[config.mk]
export PLATFORM = asap7
export DESIGN_NAME = ex_ctrl_md
export DESIGN_NICKNAME = d
export VERILOG_FILES = /design/src/rtl/mips_ex_pkg.sv /design/src/rtl/md_iter_core.sv /design/src/rtl/ex_ctrl_md.sv
export SDC_FILE = /design/constraint.sdc
export NUM_CORES = 1
export LEC_CHECK = 0
export ABC_AREA = 1
export ABC_CLOCK_PERIOD_IN_PS = 890
export BUFFER_PORTS_ARGS = -buffer_cell BUFx4_ASAP7_75t_R
export CORE_MARGIN = 0.75
export CORE_UTILIZATION = 55
export CORNER = WC
export DETAILED_ROUTE_END_ITERATION = 10
export PLACE_DENSITY = 0.83
export REMOVE_ABC_BUFFERS = 1
export SLEW_MARGIN = 20
export SYNTH_ARGS = -nofsm -noshare
export SYNTH_HDL_FRONTEND = slang
export SYNTH_HIERARCHICAL = 1
export SYNTH_MINIMUM_KEEP_SIZE = 0
export SYNTH_SLANG_ARGS = --single-unit
[constraint.sdc]
# times in ps, capacitances in fF
create_clock -name clk -period 890 [get_ports clk]
set_input_delay 178 -clock clk [delete_from_list [all_inputs] [get_ports clk]]
set_output_delay 178 -clock clk [all_outputs]
set_load 1 [all_outputs]
[src/rtl/mips_ex_pkg.sv]
// Shared constants and types for the MIPS EX-stage control: ALU op codes,
// opcode/funct encodings, the mult/div op kinds and the iterative-unit states.
package mips_ex_pkg;

  localparam logic [4:0] ALU_ADD  = 5'd0;
  localparam logic [4:0] ALU_SUB  = 5'd1;
  localparam logic [4:0] ALU_AND  = 5'd2;
  localparam logic [4:0] ALU_OR   = 5'd3;
  localparam logic [4:0] ALU_XOR  = 5'd4;
  localparam logic [4:0] ALU_NOR  = 5'd5;
  localparam logic [4:0] ALU_SLL  = 5'd6;
  localparam logic [4:0] ALU_SRL  = 5'd7;
  localparam logic [4:0] ALU_SRA  = 5'd8;
  localparam logic [4:0] ALU_SLT  = 5'd9;
  localparam logic [4:0] ALU_PASS = 5'd10;

  localparam logic [5:0] OP_RTYPE = 6'h00;
  localparam logic [5:0] OP_J     = 6'h02;
  localparam logic [5:0] OP_JAL   = 6'h03;
  localparam logic [5:0] OP_BEQ   = 6'h04;
  localparam logic [5:0] OP_ADDI  = 6'h08;
  localparam logic [5:0] OP_ADDIU = 6'h09;
  localparam logic [5:0] OP_SLTI  = 6'h0a;
  localparam logic [5:0] OP_SLTIU = 6'h0b;
  localparam logic [5:0] OP_ANDI  = 6'h0c;
  localparam logic [5:0] OP_LUI   = 6'h0f;
  localparam logic [5:0] OP_LW    = 6'h23;
  localparam logic [5:0] OP_SW    = 6'h2b;

  localparam logic [5:0] F_SLL   = 6'h00;
  localparam logic [5:0] F_SRL   = 6'h02;
  localparam logic [5:0] F_SRA   = 6'h03;
  localparam logic [5:0] F_JR    = 6'h08;
  localparam logic [5:0] F_JALR  = 6'h09;
  localparam logic [5:0] F_MFHI  = 6'h10;
  localparam logic [5:0] F_MTHI  = 6'h11;
  localparam logic [5:0] F_MFLO  = 6'h12;
  localparam logic [5:0] F_MTLO  = 6'h13;
  localparam logic [5:0] F_MULT  = 6'h18;
  localparam logic [5:0] F_MULTU = 6'h19;
  localparam logic [5:0] F_DIV   = 6'h1a;
  localparam logic [5:0] F_DIVU  = 6'h1b;
  localparam logic [5:0] F_ADD   = 6'h20;
  localparam logic [5:0] F_ADDU  = 6'h21;
  localparam logic [5:0] F_SUB   = 6'h22;
  localparam logic [5:0] F_SUBU  = 6'h23;
  localparam logic [5:0] F_AND   = 6'h24;
  localparam logic [5:0] F_OR    = 6'h25;
  localparam logic [5:0] F_XOR   = 6'h26;
  localparam logic [5:0] F_NOR   = 6'h27;
  localparam logic [5:0] F_SLT   = 6'h2a;
  localparam logic [5:0] F_SLTU  = 6'h2b;

  typedef enum logic [3:0] {
    MD_NONE, MD_MULT, MD_MULTU, MD_DIV, MD_DIVU,
    MD_MFHI, MD_MFLO, MD_MTHI, MD_MTLO
  } md_kind_t;

  typedef enum logic [1:0] {ST_IDLE, ST_CALC, ST_FIX} state_t;

  function automatic logic md_is_arith(input md_kind_t k);
    return (k == MD_MULT) || (k == MD_MULTU) || (k == MD_DIV) || (k == MD_DIVU);
  endfunction

endpackage

[src/rtl/md_iter_core.sv]
// Iterative multiply/divide datapath: one shift-add or restoring-subtract step
// per cycle on magnitudes, with the sign fix-up applied combinationally on the result.
module md_iter_core #(
  parameter int WIDTH = 32
) (
  input  logic             clk,
  input  logic             start,
  input  logic             step,
  input  logic             div_op,
  input  logic             signed_op,
  input  logic [WIDTH-1:0] a,
  input  logic [WIDTH-1:0] b,
  output logic [WIDTH-1:0] res_hi,
  output logic [WIDTH-1:0] res_lo
);

  logic             div_q, neg_q, rneg_q, zero_q;
  logic [WIDTH-1:0] opnd_q, raw_a_q, acc_hi_q, acc_lo_q;
  logic [WIDTH-1:0] hi_step, lo_step;
  logic [WIDTH:0]   sum, shl, diff;
  logic [2*WIDTH-1:0] prod;

  function automatic logic [WIDTH-1:0] mag(input logic signed [WIDTH-1:0] v, input logic s);
    return (s && v[WIDTH-1]) ? WIDTH'(-v) : v;
  endfunction

  function automatic logic [WIDTH-1:0] neg_if(input logic [WIDTH-1:0] v, input logic n);
    return n ? WIDTH'(-v) : v;
  endfunction

  function automatic logic [2*WIDTH-1:0] neg2_if(input logic [2*WIDTH-1:0] v, input logic n);
    return n ? (2*WIDTH)'(-v) : v;
  endfunction

  // Operands are stored as magnitudes; the remembered signs drive the fix-up.
  always_ff @(posedge clk) begin
    if (start) begin
      div_q    <= div_op;
      neg_q    <= signed_op & (a[WIDTH-1] ^ b[WIDTH-1]);
      rneg_q   <= signed_op & a[WIDTH-1];
      zero_q   <= (b == '0);
      raw_a_q  <= a;
      opnd_q   <= mag(a == a ? b : b, signed_op);
      acc_hi_q <= '0;
      acc_lo_q <= mag(a, signed_op);
    end else if (step) begin
      acc_hi_q <= hi_step;
      acc_lo_q <= lo_step;
    end
  end

  // A non-negative trial difference always fits in WIDTH bits because the
  // running remainder stays below the divisor, so bit WIDTH is a pure borrow.
  always_comb begin
    sum  = {1'b0, acc_hi_q} + (acc_lo_q[0] ? {1'b0, opnd_q} : '0);
    shl  = {acc_hi_q, acc_lo_q[WIDTH-1]};
    diff = shl - {1'b0, opnd_q};
    if (div_q) begin
      if (!diff[WIDTH]) begin
        hi_step = diff[WIDTH-1:0];
        lo_step = {acc_lo_q[WIDTH-2:0], 1'b1};
      end else begin
        hi_step = shl[WIDTH-1:0];
        lo_step = {acc_lo_q[WIDTH-2:0], 1'b0};
      end
    end else begin
      hi_step = sum[WIDTH:1];
      lo_step = {sum[0], acc_lo_q[WIDTH-1:1]};
    end
  end

  always_comb begin
    prod = neg2_if({acc_hi_q, acc_lo_q}, neg_q);
    if (!div_q) begin
      res_hi = prod[2*WIDTH-1:WIDTH];
      res_lo = prod[WIDTH-1:0];
    end else if (zero_q) begin
      res_hi = raw_a_q;
      res_lo = '1;
    end else begin
      res_hi = neg_if(acc_hi_q, rneg_q);
      res_lo = neg_if(acc_lo_q, neg_q);
    end
  end

endmodule

[src/rtl/ex_ctrl_md.sv]
// EX-stage control: ALU op/sign decode plus sequencing of the iterative
// mult/div unit into the architectural HI/LO registers, with hazard stall.
module ex_ctrl_md
  import mips_ex_pkg::*;
#(
  parameter int WIDTH = 32,
  parameter int MD_EN = 1,
  parameter int CNT_W = $clog2(WIDTH) + 1
) (
  input  logic             clk,
  input  logic             reset,
  input  logic             in_valid,
  input  logic             flush,
  input  logic [5:0]       opcode,
  input  logic [5:0]       funct,
  input  logic [WIDTH-1:0] rs_val,
  input  logic [WIDTH-1:0] rt_val,
  output logic [4:0]       alu_ctrl,
  output logic             sign,
  output logic             md_stall,
  output logic             md_busy,
  output logic             md_done,
  output logic [WIDTH-1:0] hi,
  output logic [WIDTH-1:0] lo
);

  localparam bit MDE = (MD_EN != 0);

  md_kind_t         md_kind;
  state_t           state, state_nx;
  logic [CNT_W-1:0] cnt, cnt_nx;
  logic [WIDTH-1:0] hi_q, lo_q, hi_nx, lo_nx, res_hi, res_lo;
  logic             hi_we, lo_we, start, step, live;

  always_comb begin
    alu_ctrl = ALU_ADD;
    sign     = 1'b0;
    md_kind  = MD_NONE;
    case (opcode)
      OP_RTYPE: begin
        case (funct)
          F_ADD:  sign = 1'b1;
          F_SUB:  begin alu_ctrl = ALU_SUB; sign = 1'b1; end
          F_SUBU: alu_ctrl = ALU_SUB;
          F_AND:  begin alu_ctrl = ALU_AND; sign = 1'b1; end
          F_OR:   begin alu_ctrl = ALU_OR;  sign = 1'b1; end
          F_XOR:  begin alu_ctrl = ALU_XOR; sign = 1'b1; end
          F_NOR:  begin alu_ctrl = ALU_NOR; sign = 1'b1; end
          F_SLL:  alu_ctrl = ALU_SLL;
          F_SRL:  alu_ctrl = ALU_SRL;
          F_SRA:  begin alu_ctrl = ALU_SRA; sign = 1'b1; end
          F_SLT:  begin alu_ctrl = ALU_SLT; sign = 1'b1; end
          F_SLTU: alu_ctrl = ALU_SLT;
          F_JR, F_JALR: sign = 1'b1;
          F_MULT:  if (MDE) md_kind = MD_MULT;
          F_MULTU: if (MDE) md_kind = MD_MULTU;
          F_DIV:   if (MDE) md_kind = MD_DIV;
          F_DIVU:  if (MDE) md_kind = MD_DIVU;
          F_MFHI:  if (MDE) md_kind = MD_MFHI;
          F_MFLO:  if (MDE) md_kind = MD_MFLO;
          F_MTHI:  if (MDE) md_kind = MD_MTHI;
          F_MTLO:  if (MDE) md_kind = MD_MTLO;
          default: ;
        endcase
      end
      OP_LW, OP_SW, OP_ADDI: sign = 1'b1;
      OP_ANDI:  begin alu_ctrl = ALU_AND; sign = 1'b1; end
      OP_SLTI:  begin alu_ctrl = ALU_SLT; sign = 1'b1; end
      OP_SLTIU: alu_ctrl = ALU_SLT;
      OP_BEQ:   begin alu_ctrl = ALU_SUB; sign = 1'b1; end
      OP_J, OP_JAL: begin alu_ctrl = ALU_PASS; sign = 1'b1; end
      default: ;
    endcase
  end

  assign live     = in_valid & ~flush;
  assign md_busy  = (state != ST_IDLE);
  assign md_stall = live & md_busy & (md_kind != MD_NONE);

  always_ff @(posedge clk) begin
    if (!reset) begin
      state <= ST_IDLE;
      cnt   <= '0;
      hi_q  <= '0;
      lo_q  <= '0;
    end else begin
      state <= state_nx;
      cnt   <= cnt_nx;
      if (hi_we) hi_q <= hi_nx;
      if (lo_we) lo_q <= lo_nx;
    end
  end

  // A flush in CALC or FIX abandons the operation without touching HI/LO.
  always_comb begin
    state_nx = state;
    cnt_nx   = cnt;
    start    = 1'b0;
    step     = 1'b0;
    hi_we    = 1'b0;
    lo_we    = 1'b0;
    hi_nx    = res_hi;
    lo_nx    = res_lo;
    md_done  = 1'b0;
    case (state)
      ST_IDLE: begin
        if (live && md_is_arith(md_kind)) begin
          start    = 1'b1;
          cnt_nx   = '0;
          state_nx = ST_CALC;
        end else if (live && md_kind == MD_MTHI) begin
          hi_we = 1'b1;
          hi_nx = rs_val;
        end else if (live && md_kind == MD_MTLO) begin
          lo_we = 1'b1;
          lo_nx = rs_val;
        end
      end
      ST_CALC: begin
        if (flush) begin
          state_nx = ST_IDLE;
        end else begin
          step = 1'b1;
          if (cnt == CNT_W'(WIDTH - 1)) state_nx = ST_FIX;
          else                          cnt_nx   = cnt + CNT_W'(1);
        end
      end
      ST_FIX: begin
        state_nx = ST_IDLE;
        if (!flush) begin
          md_done = 1'b1;
          hi_we   = 1'b1;
          lo_we   = 1'b1;
        end
      end
      default: state_nx = ST_IDLE;
    endcase
  end

  md_iter_core #(.WIDTH(WIDTH)) u_core (
    .clk       (clk),
    .start     (start),
    .step      (step),
    .div_op    ((md_kind == MD_DIV) || (md_kind == MD_DIVU)),
    .signed_op ((md_kind == MD_MULT) || (md_kind == MD_DIV)),
    .a         (rs_val),
    .b         (rt_val),
    .res_hi    (res_hi),
    .res_lo    (res_lo)
  );

  assign hi = MDE ? hi_q : '0;
  assign lo = MDE ? lo_q : '0;

endmodule

# [Yosys cells after proc, flatten, opt, wreduce, memory -nomap -nowiden]
# Index checks and enable logic that the tools add are counted.
[totals] regBits=204 in_bits=80 out_inout_bits=73
[classes] addsub=8 eq_ne=43 mux=49 n_bitwise=7 reduce_logical=26
[op_table] op="2-to-1 mux 32 bit" n=21
[op_table] op="negation 32 bit" n=4
[op_table] op="equality test 6 bit (second input constant)" n=11
[op_table] op="2-to-1 mux 64 bit" n=1
[op_table] op="negation 64 bit" n=1
[op_table] op="equality test 6 x 5 -> 1 bit (second input constant)" n=9
[op_table] op="equality test 6 x 4 -> 1 bit (second input constant)" n=6
[op_table] op="one-hot mux 4 bit (9 select lines)" n=1
[op_table] op="adder 32 x 33 -> 33 bit" n=1
[op_table] op="subtractor 33 x 32 -> 33 bit" n=1
[op_table] op="zero test 32 bit" n=1
[op_table] op="one-hot mux 4 bit (8 select lines)" n=1
[op_table] op="equality test 6 x 2 -> 1 bit (second input constant)" n=4
[op_table] op="one-hot mux 4 bit (5 select lines)" n=1
[op_table] op="2-to-1 mux 6 bit" n=3
[op_table] op="zero test 6 bit" n=2
[op_table] op="2-to-1 mux 1 bit" n=12
[op_table] op="one-hot mux 6 bit (2 select lines)" n=1
[op_table] op="OR reduction 10 bit" n=1
[op_table] op="equality test 4 x 2 -> 1 bit (second input constant)" n=2
[op_table] op="equality test 4 x 3 -> 1 bit (second input constant)" n=2
[op_table] op="OR reduction 2 bit" n=4
[op_table] op="OR reduction 8 bit" n=1
[op_table] op="adder 6 x 1 -> 6 bit (second input constant)" n=1
[op_table] op="other kinds (21)" n=41

# [Depth between registers and ports, before layout]
# Gate-level depths: netlist of the first run.
[depth] depth_word=11 depth_mapped=16

# [Cells and area by module]
# The synthesis of the first run kept the hierarchy.
[by_module_without_submodules] module="md_iter_core" instances=1 cells_per_inst=2650 area_each_um2=282.123 seq_area_each_um2=38.491
[by_module_without_submodules] module="ex_ctrl_md" instances=1 cells_per_inst=575 area_each_um2=67.812 seq_area_each_um2=20.995

# [Worst setup path before layout of the first run]
# Ideal clock, no wire load.
[synth_timing] kind="input-to-reg" start="in opcode[2]" end="reg u_core.acc_lo_q[2]" setup_time_ps=8.5 arrival_ps=691.5 required_ps=881.5 path_slack_ps=190.0 path_stages=14 path_cell_list="NOR2x1 > NAND3x2 > AOI21x1 > NOR2x2 > NAND2x1 > AOI21x1 > BUFx3 > BUFx2 > NOR2x1 > INVx1 > AO21x1 > AO21x1 > OA211x2 > BUFx2"
[synth_between] elab_chain_cells=10 elab_cells_between_ends=17 cone_classes="eq/ne (4); mux (5); reduce/logical (8)"
[synth_rtl] element="start: declaration" line="ex_ctrl_md.sv:14" source="input logic [5:0] opcode,"
[synth_rtl] element="zero test 6 bit (*)" line="ex_ctrl_md.sv:39" source="case (opcode)"
[synth_rtl] element="2-to-1 mux 4 bit (*)" line="ex_ctrl_md.sv:39"
[synth_rtl] element="equality test 4 x 1 -> 1 bit / equality test 4 x 2 -> 1 bit (equally long branches)" line="mips_ex_pkg.sv:62" source="return (k == MD_MULT) || (k == MD_MULTU) || (k == MD_DIV) || (k == MD_DIVU);"
[synth_rtl] element="logical OR 1 bit (2 in series)" line="mips_ex_pkg.sv:62"
[synth_rtl] element="logical OR 1 bit (*)" line="mips_ex_pkg.sv:62"
[synth_rtl] element="logical AND 1 bit (*)" line="ex_ctrl_md.sv:107" source="if (live && md_is_arith(md_kind)) begin"
[synth_rtl] element="2-to-1 mux 1 bit (*)" line="ex_ctrl_md.sv:107"
[synth_rtl] element="2-to-1 mux 1 bit (*)" line="ex_ctrl_md.sv:105" source="case (state)"
[synth_rtl] element="net start" line="ex_ctrl_md.sv:33" source="logic hi_we, lo_we, start, step, live;"
[synth_rtl] element="2-to-1 mux 32 bit / nonzero test 2 bit (equally long branches)"
[synth_rtl] element="end signal: assignment" line="md_iter_core.sv:45" source="acc_lo_q <= mag(a, signed_op);"
[synth_rtl] element="end signal: assignment" line="md_iter_core.sv:48" source="acc_lo_q <= lo_step;"
[synth_rtl] element="end: declaration" line="md_iter_core.sv:18" source="logic [WIDTH-1:0] opnd_q, raw_a_q, acc_hi_q, acc_lo_q;"
# Mark *: on every way through the listed nets, which the timed path passes. The rest lies on a longest branch.
# A chain may end at the register's enable or synchronous reset.

# [Worst setup path in the final report of the first run]
[layout_timing] start="reg u_core.acc_lo_q[31]" end="reg u_core.acc_hi_q[16]"
[layout_between] elab_chain_cells=3
[layout_rtl] element="subtractor 33 x 32 -> 33 bit" line="md_iter_core.sv:57" source="diff = shl - {1'b0, opnd_q};"
[layout_rtl] element="2-to-1 mux 32 bit" line="md_iter_core.sv:59" source="if (!diff[WIDTH]) begin"
[layout_rtl] element="2-to-1 mux 32 bit" line="md_iter_core.sv:58" source="if (div_q) begin"
[layout_rtl] element="end signal: assignment" line="md_iter_core.sv:47" source="acc_hi_q <= hi_step;"
[layout_rtl] element="end: declaration" line="md_iter_core.sv:18"
# No other way between the ends.

==> results of run 1 <==
flip-flops by register name (all words and copies together), names as in the netlist:
signal	count
cnt	6
hi	32
state	2
u_core/raw_a_q	32
u_core/div_q	1
u_core/acc_lo_q	32
u_core/rneg_q	1
u_core/neg_q	1
u_core/opnd_q	32
u_core/zero_q	1
u_core/acc_hi_q	32
lo	32
synth_stat cells, types with 14 or more instances:
cell	count	area (sq um)
XNOR2x2	35	5.61
DFFHQNx1	204	59.5
INVx2	24	1.40
NAND3x1	36	5.77
XOR2x2	162	26.0
AOI22x1	48	7.00
OA21x2	76	7.76
BUFx2	139	10.1
BUFx3	28	2.45
BUFx6f	14	2.04
OAI21x1	240	28.0
OR2x2	15	1.31
NOR3x1	18	2.89
OR3x1	77	6.74
AND3x1	105	9.19
NAND2x1	311	27.2
AND2x2	119	10.4
NOR2x2	15	2.19
AND4x1	28	2.86
NOR2x1	378	33.1
INVx1	420	18.4
AO21x1	301	26.3
AOI21x1	328	38.3
stage by stage:
| step | power (mW) | std cells |
|---|---|---|
| after global routing | 0.816 | 3493 |
| after CTS | 0.791 | 3493 |
| after detailed placement | 0.605 | 3467 |
| after floorplan | 0.558 | 3020 |
| after global placement | 0.603 | 3467 |
| final | 0.794 | 3493 |
kinds of logic (layout without fill, tap and decap cells):
logic type / after synthesis / after routing / share of synthesized area, %
AOI/OAI and AO/OA: 1038 / 1038 / 32.5
xor gates and xnor gates: 198 / 198 / 9.08
adders and majority gates: 5 / 5 / 0.229
buffers and inverters: 652 / 687 / 11.1
DFF: 204 / 204 / 17.0
other: 1 / 1 / 0.0125
and+or+nand+nor: 1127 / 1127 / 30.0
worst register-to-register path, delay by kind of cell (launching register included):
family | cells | stage delay [ps]
adder cells (fa/ha/maj) | 1 | 89
buffers and inverters | 2 | 117
AO/OA/AOI/OAI | 7 | 242
AND/OR/NAND/NOR | 4 | 176
flip-flops | 1 | 101
power groups by stage:
stage | clock network [mW] | logic (mW) | registers [mW]
floorplan | 0 | 0.300 | 0.258
global placement | 0 | 0.347 | 0.256
detailed placement | 0 | 0.349 | 0.256
CTS | 0.191 | 0.350 | 0.250
global route | 0.198 | 0.367 | 0.250
finish | 0.192 | 0.353 | 0.250
routing by layer:
layer	up-vias	GRT usage, %
M4	163	2.47
M2	14469	32.2
M6	0	0
M3	1820	29.1
M5	2	1.83
M1	10557	-
M7	-	0
path summary, 6_finish.rpt:
check	cells past startpoint	slack (ps)	start	endpoint
hold / removal	1	78	u_core/raw_a_q[14]	u_core/raw_a_q[14]
hold reg to reg	1	78	u_core/raw_a_q[14]	u_core/raw_a_q[14]
setup reg to reg	14	137	u_core/acc_lo_q[31]	u_core/acc_hi_q[16]
setup / recovery	14	137	u_core/acc_lo_q[31]	u_core/acc_hi_q[16]
area by class of cell:
type	instances	area, sq um	area share [%]
tap	233	6.79	1.86
clock buffer	22	5.73	1.57
inverter	447	20.1	5.52
sequential	204	59.6	16.3
multi-input combinational	2368	251	68.9
clock inverter	4	0.365	0.0999
tie	1	0.0437	0.0120
timing repair buffer	214	20.7	5.68
placed cells by master (no fill, tap or decap), types with 7 or more instances in the layout:
cell type | Yosys | layout
AO21x1 | 301 | 301
OR2x2 | 15 | 15
XOR2x2 | 162 | 162
NAND3x1 | 36 | 36
DFFHQNx1 | 204 | 200
OA21x2 | 76 | 76
NAND2x1 | 311 | 311
NOR3x1 | 18 | 18
XNOR2x2 | 35 | 35
INVx1 | 420 | 414
AND2x2 | 119 | 119
OAI21x1 | 240 | 240
AOI21x1 | 328 | 328
INVx3 | 3 | 9
AO32x1 | 12 | 12
OA211x2 | 7 | 7
AOI22x1 | 48 | 48
BUFx2 | 139 | 47
AND3x1 | 105 | 105
NOR2x2 | 15 | 15
INVx2 | 24 | 26
OR3x1 | 77 | 77
BUFx4 | 1 | 151
AO221x1 | 7 | 7
BUFx16f | 0 | 12
NAND2x2 | 10 | 10
AND4x1 | 28 | 28
NOR2x1 | 378 | 378
==> results.toml, run 1 <==
[die]
ioPinCount = 153
die_w_microns = 26.7
core_area_sq_um = 632
die-area_sq_um = 714
start_util_pct = 55.4
die_y_microns = 26.7
rows = 93

[timing]
setup_violations = 0
min_period_ps = 753
fin_ws_ps = 137
hold_viol = 0
grt_setup_unrepaired = "no"
hold_slack_ps = 77.8
drv_slew = 0
tightestPinTransition_ps = 239
max_freq_mhz = 1330
fin_skew_ps = 13.2
relSlewSlack_pct = 25.4
finalCritPeriodShare_pct = 84.6
setup_tns_ps = 0

[critical_path]
cp_data_required_time_ps = 985
cp_slowest_cell = "DFFHQNx1"
start_kind = "flip-flop"
cp_cell_sequence = "INVx1 -> NOR2x1 -> FAx1 -> OAI21x1 -> AOI21x1 -> NAND2x1 -> AOI21x1 -> OAI21x1 -> NAND3x2 -> NAND2x2 -> BUFx6f -> AOI21x1 -> OAI21x1 -> AOI21x1"
crit_type = "reg2reg"
cp.arrival_ps = 848
max_stage_delay_ps = 101
cp_common_cell = "AOI21x1"
worst-path-buf-inv = 2
crit_fanout = 22
crit_family = "compound AO/OA/AOI/OAI gates"
endpoint_kind = "flip-flop"

[power]
p_per_area_mw_per_mm2 = 2180
power.internal_mw = 0.480
clock_power_share_pct = 24.1
pwr-share-seq_pct = 31.5
p_leak_nw = 5140
power.switching_mw = 0.309
swShare_pct = 38.9
p_comb_share_pct = 44.4
ir_drop_mv = 1.27

[route]
routed-wl-m3_mm = 4.09
ant_nets = 0
drcViolationCount = 0
route.m4.wl_microns = 993
drt_iter0_drc = 554
wl_per_cell_microns = 2.34
drtPass1Iterations = 6
highest_layer = "M6"
m2_length_mm = 2.90
drt-total-wl_mm = 8.16
vias = 27011
viasPerCell = 7.73

[global_routing]
grt_pass1_vias = 23945
gr-total-overflow = 0
grt_max_degree = 65
grt_util_all_layers_pct = 13.6
grt_pass1_wl_mm = 12.5

[placed_design]
io_buffers = 151
place_area_sq_um = 359
gp_congestion = 0.653
hpwl_mm = 6.64
preCtsSetupSlack_ps = 74.9

[final_layout]
finish.instance_area_sq_um = 365
diodes = 0
drive_gt1_share_pct = 22.2
utilization_pct = 57.7
fillers = 3391
syn2layout_area_growth_pct = 4.24
nets = 3333

[synthesis]
synth_seq_cells = 204
avgSynthCellArea_sq_um = 0.109
async_reset_ff_share_pct = 0
yosysUniqueCellTypes = 47
synth_cells = 3225
synth_seq_area_share_pct = 17.0
synthesis.area_sq_um = 350
yosysWarnings = 33
synth-main-ff-cell = "DFFHQNx1"

[status]
status = "finished, final reports clean"

[clock_tree]
root_buffer = "BUFx8"
cts_hold_buf = 0
clkLatencyLatePin_ps = 125
cts_tree = "done"
cts_buffer_depth = 3
cts_setup_buffers = 0
cts.sinks = 204
cts.clk_slew.worst_paths_ps = 22
h-tree-depth = 1
cts_buffers = 15
cts_resized = 0

[min_path]
hold_path.class = "reg2reg"

[job]
cap_viol_max_count = 0
(Power assumes the default switching activity.)
==> inputs of run 2 (changes only) <==
ABC_AREA = 0   (was 1)
ABC_CLOCK_PERIOD_IN_PS = 780   (was 890)
clock period = 780 ps   (was 890 ps; I/O delays follow)
==> run 2 against run 1 <==
Compared with the run above: highest routed layer unchanged; sequential cell count is the same; critical endpoint is now u_core/acc_hi_q[23]; largest cell class unchanged; synthesized cell count decreased by 18%; sequential power is 2% higher; routed wire length shrank 14%; largest power group is now registers.
==> results.toml, run 2 <==
[clock_tree]
h-tree-depth = 1
cts_buffer_depth = 3
cts_hold_buf = 0
cts_buffers = 15
clkLatencyLatePin_ps = 124
root_buffer = "BUFx8"
cts_tree = "done"
cts.clk_slew.worst_paths_ps = 23
cts.sinks = 204

[die]
die-area_sq_um = 628
die_w_microns = 25.1
ioPinCount = 153
start_util_pct = 55.2
rows = 87
die_y_microns = 25.1
core_area_sq_um = 553

[synthesis]
yosys.area.top_type_share_pct = 19.5
yosysMostFrequentCell = "AO21x1"
synth-main-ff-cell = "DFFHQNx1"
synth_top_area_cell = "DFFHQNx1"
netlist_top_cells_count = "270 x AO21x1, 263 x BUFx2, 204 x DFFHQNx1"
yosysUniqueCellTypes = 47
synthesis.area_sq_um = 305
yosysWarnings = 33
post_synth_main_area_contributors = "DFFHQNx1 19%, XNOR2x2 10%, AO21x1 7.7%, BUFx2 6.3%, AND2x2 5.4%"
synth_cells = 2650
synth_seq_cells = 204
async_reset_ff_share_pct = 0
synth_seq_area_share_pct = 19.5
avgSynthCellArea_sq_um = 0.115

[critical_path]
cp.arrival_ps = 877
cp_data_required_time_ps = 889
endpoint_kind = "flip-flop"
r2r_start = "u_core/acc_lo_q[0]"
rr_worst_depth = 14
crit_fanout = 4
critPathLaunch = "u_core/acc_lo_q[0]"
r2r_slack_ps = 12
crit_type = "reg2reg"
start_kind = "flip-flop"
r2r_end = "u_core/acc_hi_q[23]"

[timing]
finalCritPeriodShare_pct = 98.5
setup_violations = 0
fin_skew_ps = 12.9
drv_slew = 0
max_freq_mhz = 1300
min_period_ps = 768
tightestPinTransition_ps = 246
setup_tns_ps = 0
hold_viol = 0
hold_slack_ps = 77.0
relSlewSlack_pct = 23.2
fin_ws_ps = 11.5

[final_layout]
final_common_cell = "AO21x1"
finish.instance_area_sq_um = 322
diodes = 0
syn2layout_area_growth_pct = 5.36
nets = 2772
layout_common_cells = "270 x AO21x1, 199 x DFFHQNx1, 198 x XNOR2x2"
fin_cells = 2873
drive_gt1_share_pct = 43.8

[placed_design]
gp_congestion = 0.603
preCtsSetupSlack_ps = -85.1
io_buffers = 151
hpwl_mm = 5.39
place_area_sq_um = 315
place_inst = 2845

[power]
p_leak_nw = 5000
p_per_area_mw_per_mm2 = 1850
ir_drop_mv = 1.26

[route]
viasPerCell = 8.42
drtPass1Iterations = 6
drcViolationCount = 0
ant_nets = 0
vias = 24199
drt-total-wl_mm = 7.02
wl_per_cell_microns = 2.44
drt_iter0_drc = 511

[job]
cap_viol_max_count = 0

[status]
status = "finished, final reports clean"

[min_path]
hold_path.class = "reg2reg"
hold_path.startpoint = "cnt[5]"
hold_path_end = "cnt[5]"
hold_path_depth = 1

[global_routing]
gr-total-overflow = 0
grt_max_degree = 68
grt_util_all_layers_pct = 13.1
grt_pass1_wl_mm = 10.9
grt_pass1_vias = 21625
run 2: routing by layer:
layer  track usage (%)  vias to the layer above  wire length (microns)
M7                   0                        -                      0
M6                   0                        0                      3
M5                2.11                        2                    184
M4                2.18                      189                    872
M3                27.7                     1829                   3490
M2                31.2                    12965                   2470
M1                   -                     9214                      -
run 2: logic make-up after synthesis:
| logic type | after synthesis | share of synthesized area [%] |
|---|---|---|
| flip-flops | 204 | 19.5 |
| AND/OR/NAND/NOR | 897 | 26.6 |
| buffers and inverters | 489 | 10.8 |
| XOR/XNOR | 246 | 12.9 |
| other | 1 | 0.0143 |
| adder cells (fa/ha/maj) | 41 | 1.81 |
| AO/OA/AOI/OAI | 772 | 28.4 |
run 2: stage by stage:
stage,power [mW],utilization [%]
finish,0.596,58.2
CTS,0.595,58.1
global route,0.608,58.2
floorplan,0.347,-
detailed placement,0.379,56.9
global placement,0.377,56.9
run 2: repair_timing:
action,in CTS,in global routing
resized for setup,0,9
setup endpoints to repair,1,22
pin swaps,1,0
hold endpoints to repair,0,0
setup buffers,0,2
run 2: power breakdown:
| part | leakage (nW) | internal [mW] | total [mW] | switching (mW) |
|---|---|---|---|---|
| registers | 594 | 0.250 | 0.255 | 0.00497 |
| logic | 4270 | 0.0603 | 0.117 | 0.0529 |
| clock network | 135 | 0.127 | 0.224 | 0.0968 |
run 2: worst max path at each step:
stage | to | slack [ps] | cells after the start
after floorplan | u_core/acc_lo_q[6] | -1172 | 7
after global placement | u_core/opnd_q[30] | -85 | 12
after detailed placement | u_core/opnd_q[30] | -85 | 12
after CTS | u_core/acc_hi_q[21] | 7 | 14
after global routing | u_core/acc_hi_q[14] | -2 | 14
final | u_core/acc_hi_q[23] | 12 | 14
run 2: final cells by class:
cell class / count / area, sq um
repair buffers: 327 / 29.3
multi-input cells: 1956 / 213
clock inverters: 5 / 0.816
clock buffers: 21 / 5.80
tie cells: 1 / 0.0437
inverters: 185 / 8.22
fillers: 2776 / 231
well taps: 174 / 5.07
flip-flops and latches: 204 / 59.6
run 2: critical path: stages (launching register included):
cell and delay, ps:
DFFHQNx3 110, BUFx3 42, OR3x1 55, FAx1 49, INVx1 37, AO21x1 39
OA33x2 59, AO21x1 40, AOI211x1 45, OA211x2 59, AO221x1 44, AO222x2 41
XNOR2x2 52, AO32x1 46, OA21x2 37
==> inputs of run 3 (changes only) <==
CORE_MARGIN = unset   (was 0.75)
SYNTH_HIERARCHICAL = unset   (was 1)
SYNTH_MINIMUM_KEEP_SIZE = unset   (was 0)
==> run 3 against run 2 <==
Compared with the run above: maximum frequency shrank 1.1%; largest cell class unchanged; clock-buffer cell count increased by 3; sequential cell count unchanged; combinational power hardly changed; clock skew down 2.3 ps; highest routed layer is now M5; non-clock buffer count fell by 6.
==> results.toml, run 3 <==
[status]
status = "finished, final reports clean"

[timing]
fin_skew_ps = 10.6
finalCritPeriodShare_pct = 99.6
fin_ws_ps = 3.20
setup_violations = 0
min_period_ps = 777
drv_slew = 0
max_freq_mhz = 1290
relSlewSlack_pct = 24.6
hold_slack_ps = 77.7
tightestPinTransition_ps = 241
hold_viol = 0

[clock_tree]
cts_tree = "done"
cts.clk_slew.worst_paths_ps = 24
root_buffer = "BUFx8"
clkLatencyLatePin_ps = 122
cts.sinks = 204
cts_buffer_depth = 3
h-tree-depth = 1
cts_buffers = 15

[final_layout]
fin_cells = 2843
final_common_cell = "AO21x1"
layout_common_cells = "262 x AO21x1, 236 x XNOR2x2, 214 x OA21x2"
drive_gt1_share_pct = 47.1
seqCellArea_sq_um = 59.6
diodes = 0
fillers = 2687
nets = 2746
multi_input_area_sq_um = 210
finish.instance_area_sq_um = 318
utilization_pct = 60.1
syn2layout_area_growth_pct = 8.20

[placed_design]
place_inst = 2816
io_buffers = 151
preCtsSetupSlack_ps = -128
place_area_sq_um = 312
gp_congestion = 0.611
hpwl_mm = 5.75

[global_routing]
grt_util_all_layers_pct = 13.7
grt_pass1_vias = 21765
grt_max_degree = 57
gr-total-overflow = 0
grt_pass1_wl_mm = 11.4

[critical_path]
crit_fanout = 29
r2r_start = "u_core.acc_lo_q[0]"
cp_data_required_time_ps = 879
cp.arrival_ps = 876
r2r_slack_ps = 3
critPathLaunch = "u_core.acc_lo_q[0]"
endpoint_kind = "flip-flop"
start_kind = "flip-flop"
rr_worst_depth = 12
crit_type = "reg2reg"
r2r_end = "u_core.acc_hi_q[31]"

[die]
die_y_microns = 25.1
ioPinCount = 153
rows = 85
die-area_sq_um = 631
start_util_pct = 55.5
core_area_sq_um = 529
die_w_microns = 25.1

[route]
drtPass1Iterations = 4
wl_per_cell_microns = 2.64
drt_iter0_drc = 601
viasPerCell = 8.55
drt-total-wl_mm = 7.49
drcViolationCount = 0
vias = 24298
ant_nets = 0

[synthesis]
yosysWarnings = 1
yosysUniqueCellTypes = 41
synth_seq_area_share_pct = 20.2
synth_top_area_cell = "DFFHQNx1"
async_reset_ff_share_pct = 0
netlist_top_cells_count = "262 x AO21x1, 236 x XNOR2x2, 218 x BUFx2"
yosys.area.top_type_share_pct = 20.2
synth_cells = 2544
synth_seq_cells = 204
yosysMostFrequentCell = "AO21x1"
synthesis.area_sq_um = 294
synth-main-ff-cell = "DFFHQNx1"
avgSynthCellArea_sq_um = 0.115
post_synth_main_area_contributors = "DFFHQNx1 20%, XNOR2x2 13%, AO21x1 7.8%, OA21x2 7.4%, BUFx2 5.4%"

[power]
p_leak_nw = 5000
p_per_area_mw_per_mm2 = 1850
ir_drop_mv = 1.27

[job]
cap_viol_max_count = 0

[min_path]
hold_path_end = "u_core.raw_a_q[31]"
hold_path_depth = 1
hold_path.startpoint = "u_core.raw_a_q[31]"
hold_path.class = "reg2reg"
## run 3: worst max-delay path by stage
stage | end | slack, ps | depth (start not counted)
2_1_floorplan | u_core.acc_hi_q[15] | -543 | 11
3_3_place_gp | u_core.opnd_q[30] | -125 | 12
3_5_place_dp | u_core.opnd_q[30] | -128 | 12
4_1_cts | u_core.zero_q | 0.8 | 12
5_1_grt | u_core.zero_q | -0.08 | 12
6_report | u_core.acc_hi_q[31] | 3 | 12
## run 3: layout make-up
type                       count  share of cell area, %
clock buffer                  24                   1.75
clock inverter                 2                 0.0688
inverter                     192                   2.67
multi-input combinational   1929                   66.1
sequential                   204                   18.8
tap                          170                   1.56
tie                            1                 0.0138
timing repair buffer         321                   9.14
## run 3: logic make-up after synthesis
group,count (synthesis),synth area share [%]
compound gates,762,28.1
xor+xnor,276,15.1
fa+ha+maj,44,2.01
buf+inv,410,8.27
flops,204,20.2
other cells,1,0.0149
simple gates,847,26.3
## run 3: routing by layer
| layer | vias up | global-route usage (%) | routed length [microns] |
|---|---|---|---|
| M7 | - | 0 | 0 |
| M6 | 0 | 0 | 0 |
| M5 | 0 | 2.62 | 221 |
| M4 | 206 | 2.56 | 963 |
| M3 | 1972 | 29.4 | 3750 |
| M2 | 13066 | 31.5 | 2550 |
| M1 | 9054 | - | - |
## run 3: critical path: stages (launching register included)
cell and delay (ps):
DFFHQNx3 123, BUFx12f 46, BUFx10 59, OR5x1 72
AND3x1 32, OR4x1 66, OA211x2 58, AO32x1 49
AO21x1 46, OA22x2 49, OA22x2 46, OR4x1 60
AOI22x1 24
## run 3: where the power goes
group,switching [mW],internal [mW]
Combinational,0.0533,0.0625
Sequential,0.00695,0.250
Clock,0.0943,0.115
## run 3: stage by stage
stage / TNS (ps) / total power [mW]
6_report: 0 / 0.587
3_5_place_dp: -933 / 0.384
2_1_floorplan: -45258 / 0.351
5_1_grt: -0.0764 / 0.599
4_1_cts: 0 / 0.585
3_3_place_gp: -889 / 0.382
## run 3: timing repair
action / in CTS / in global routing
pin swaps: 2 / 6
setup buffers: 0 / 1
gates resized for setup: 0 / 5
hold buffers: 0 / 0
endpoints found under the setup margin: 2 / 5
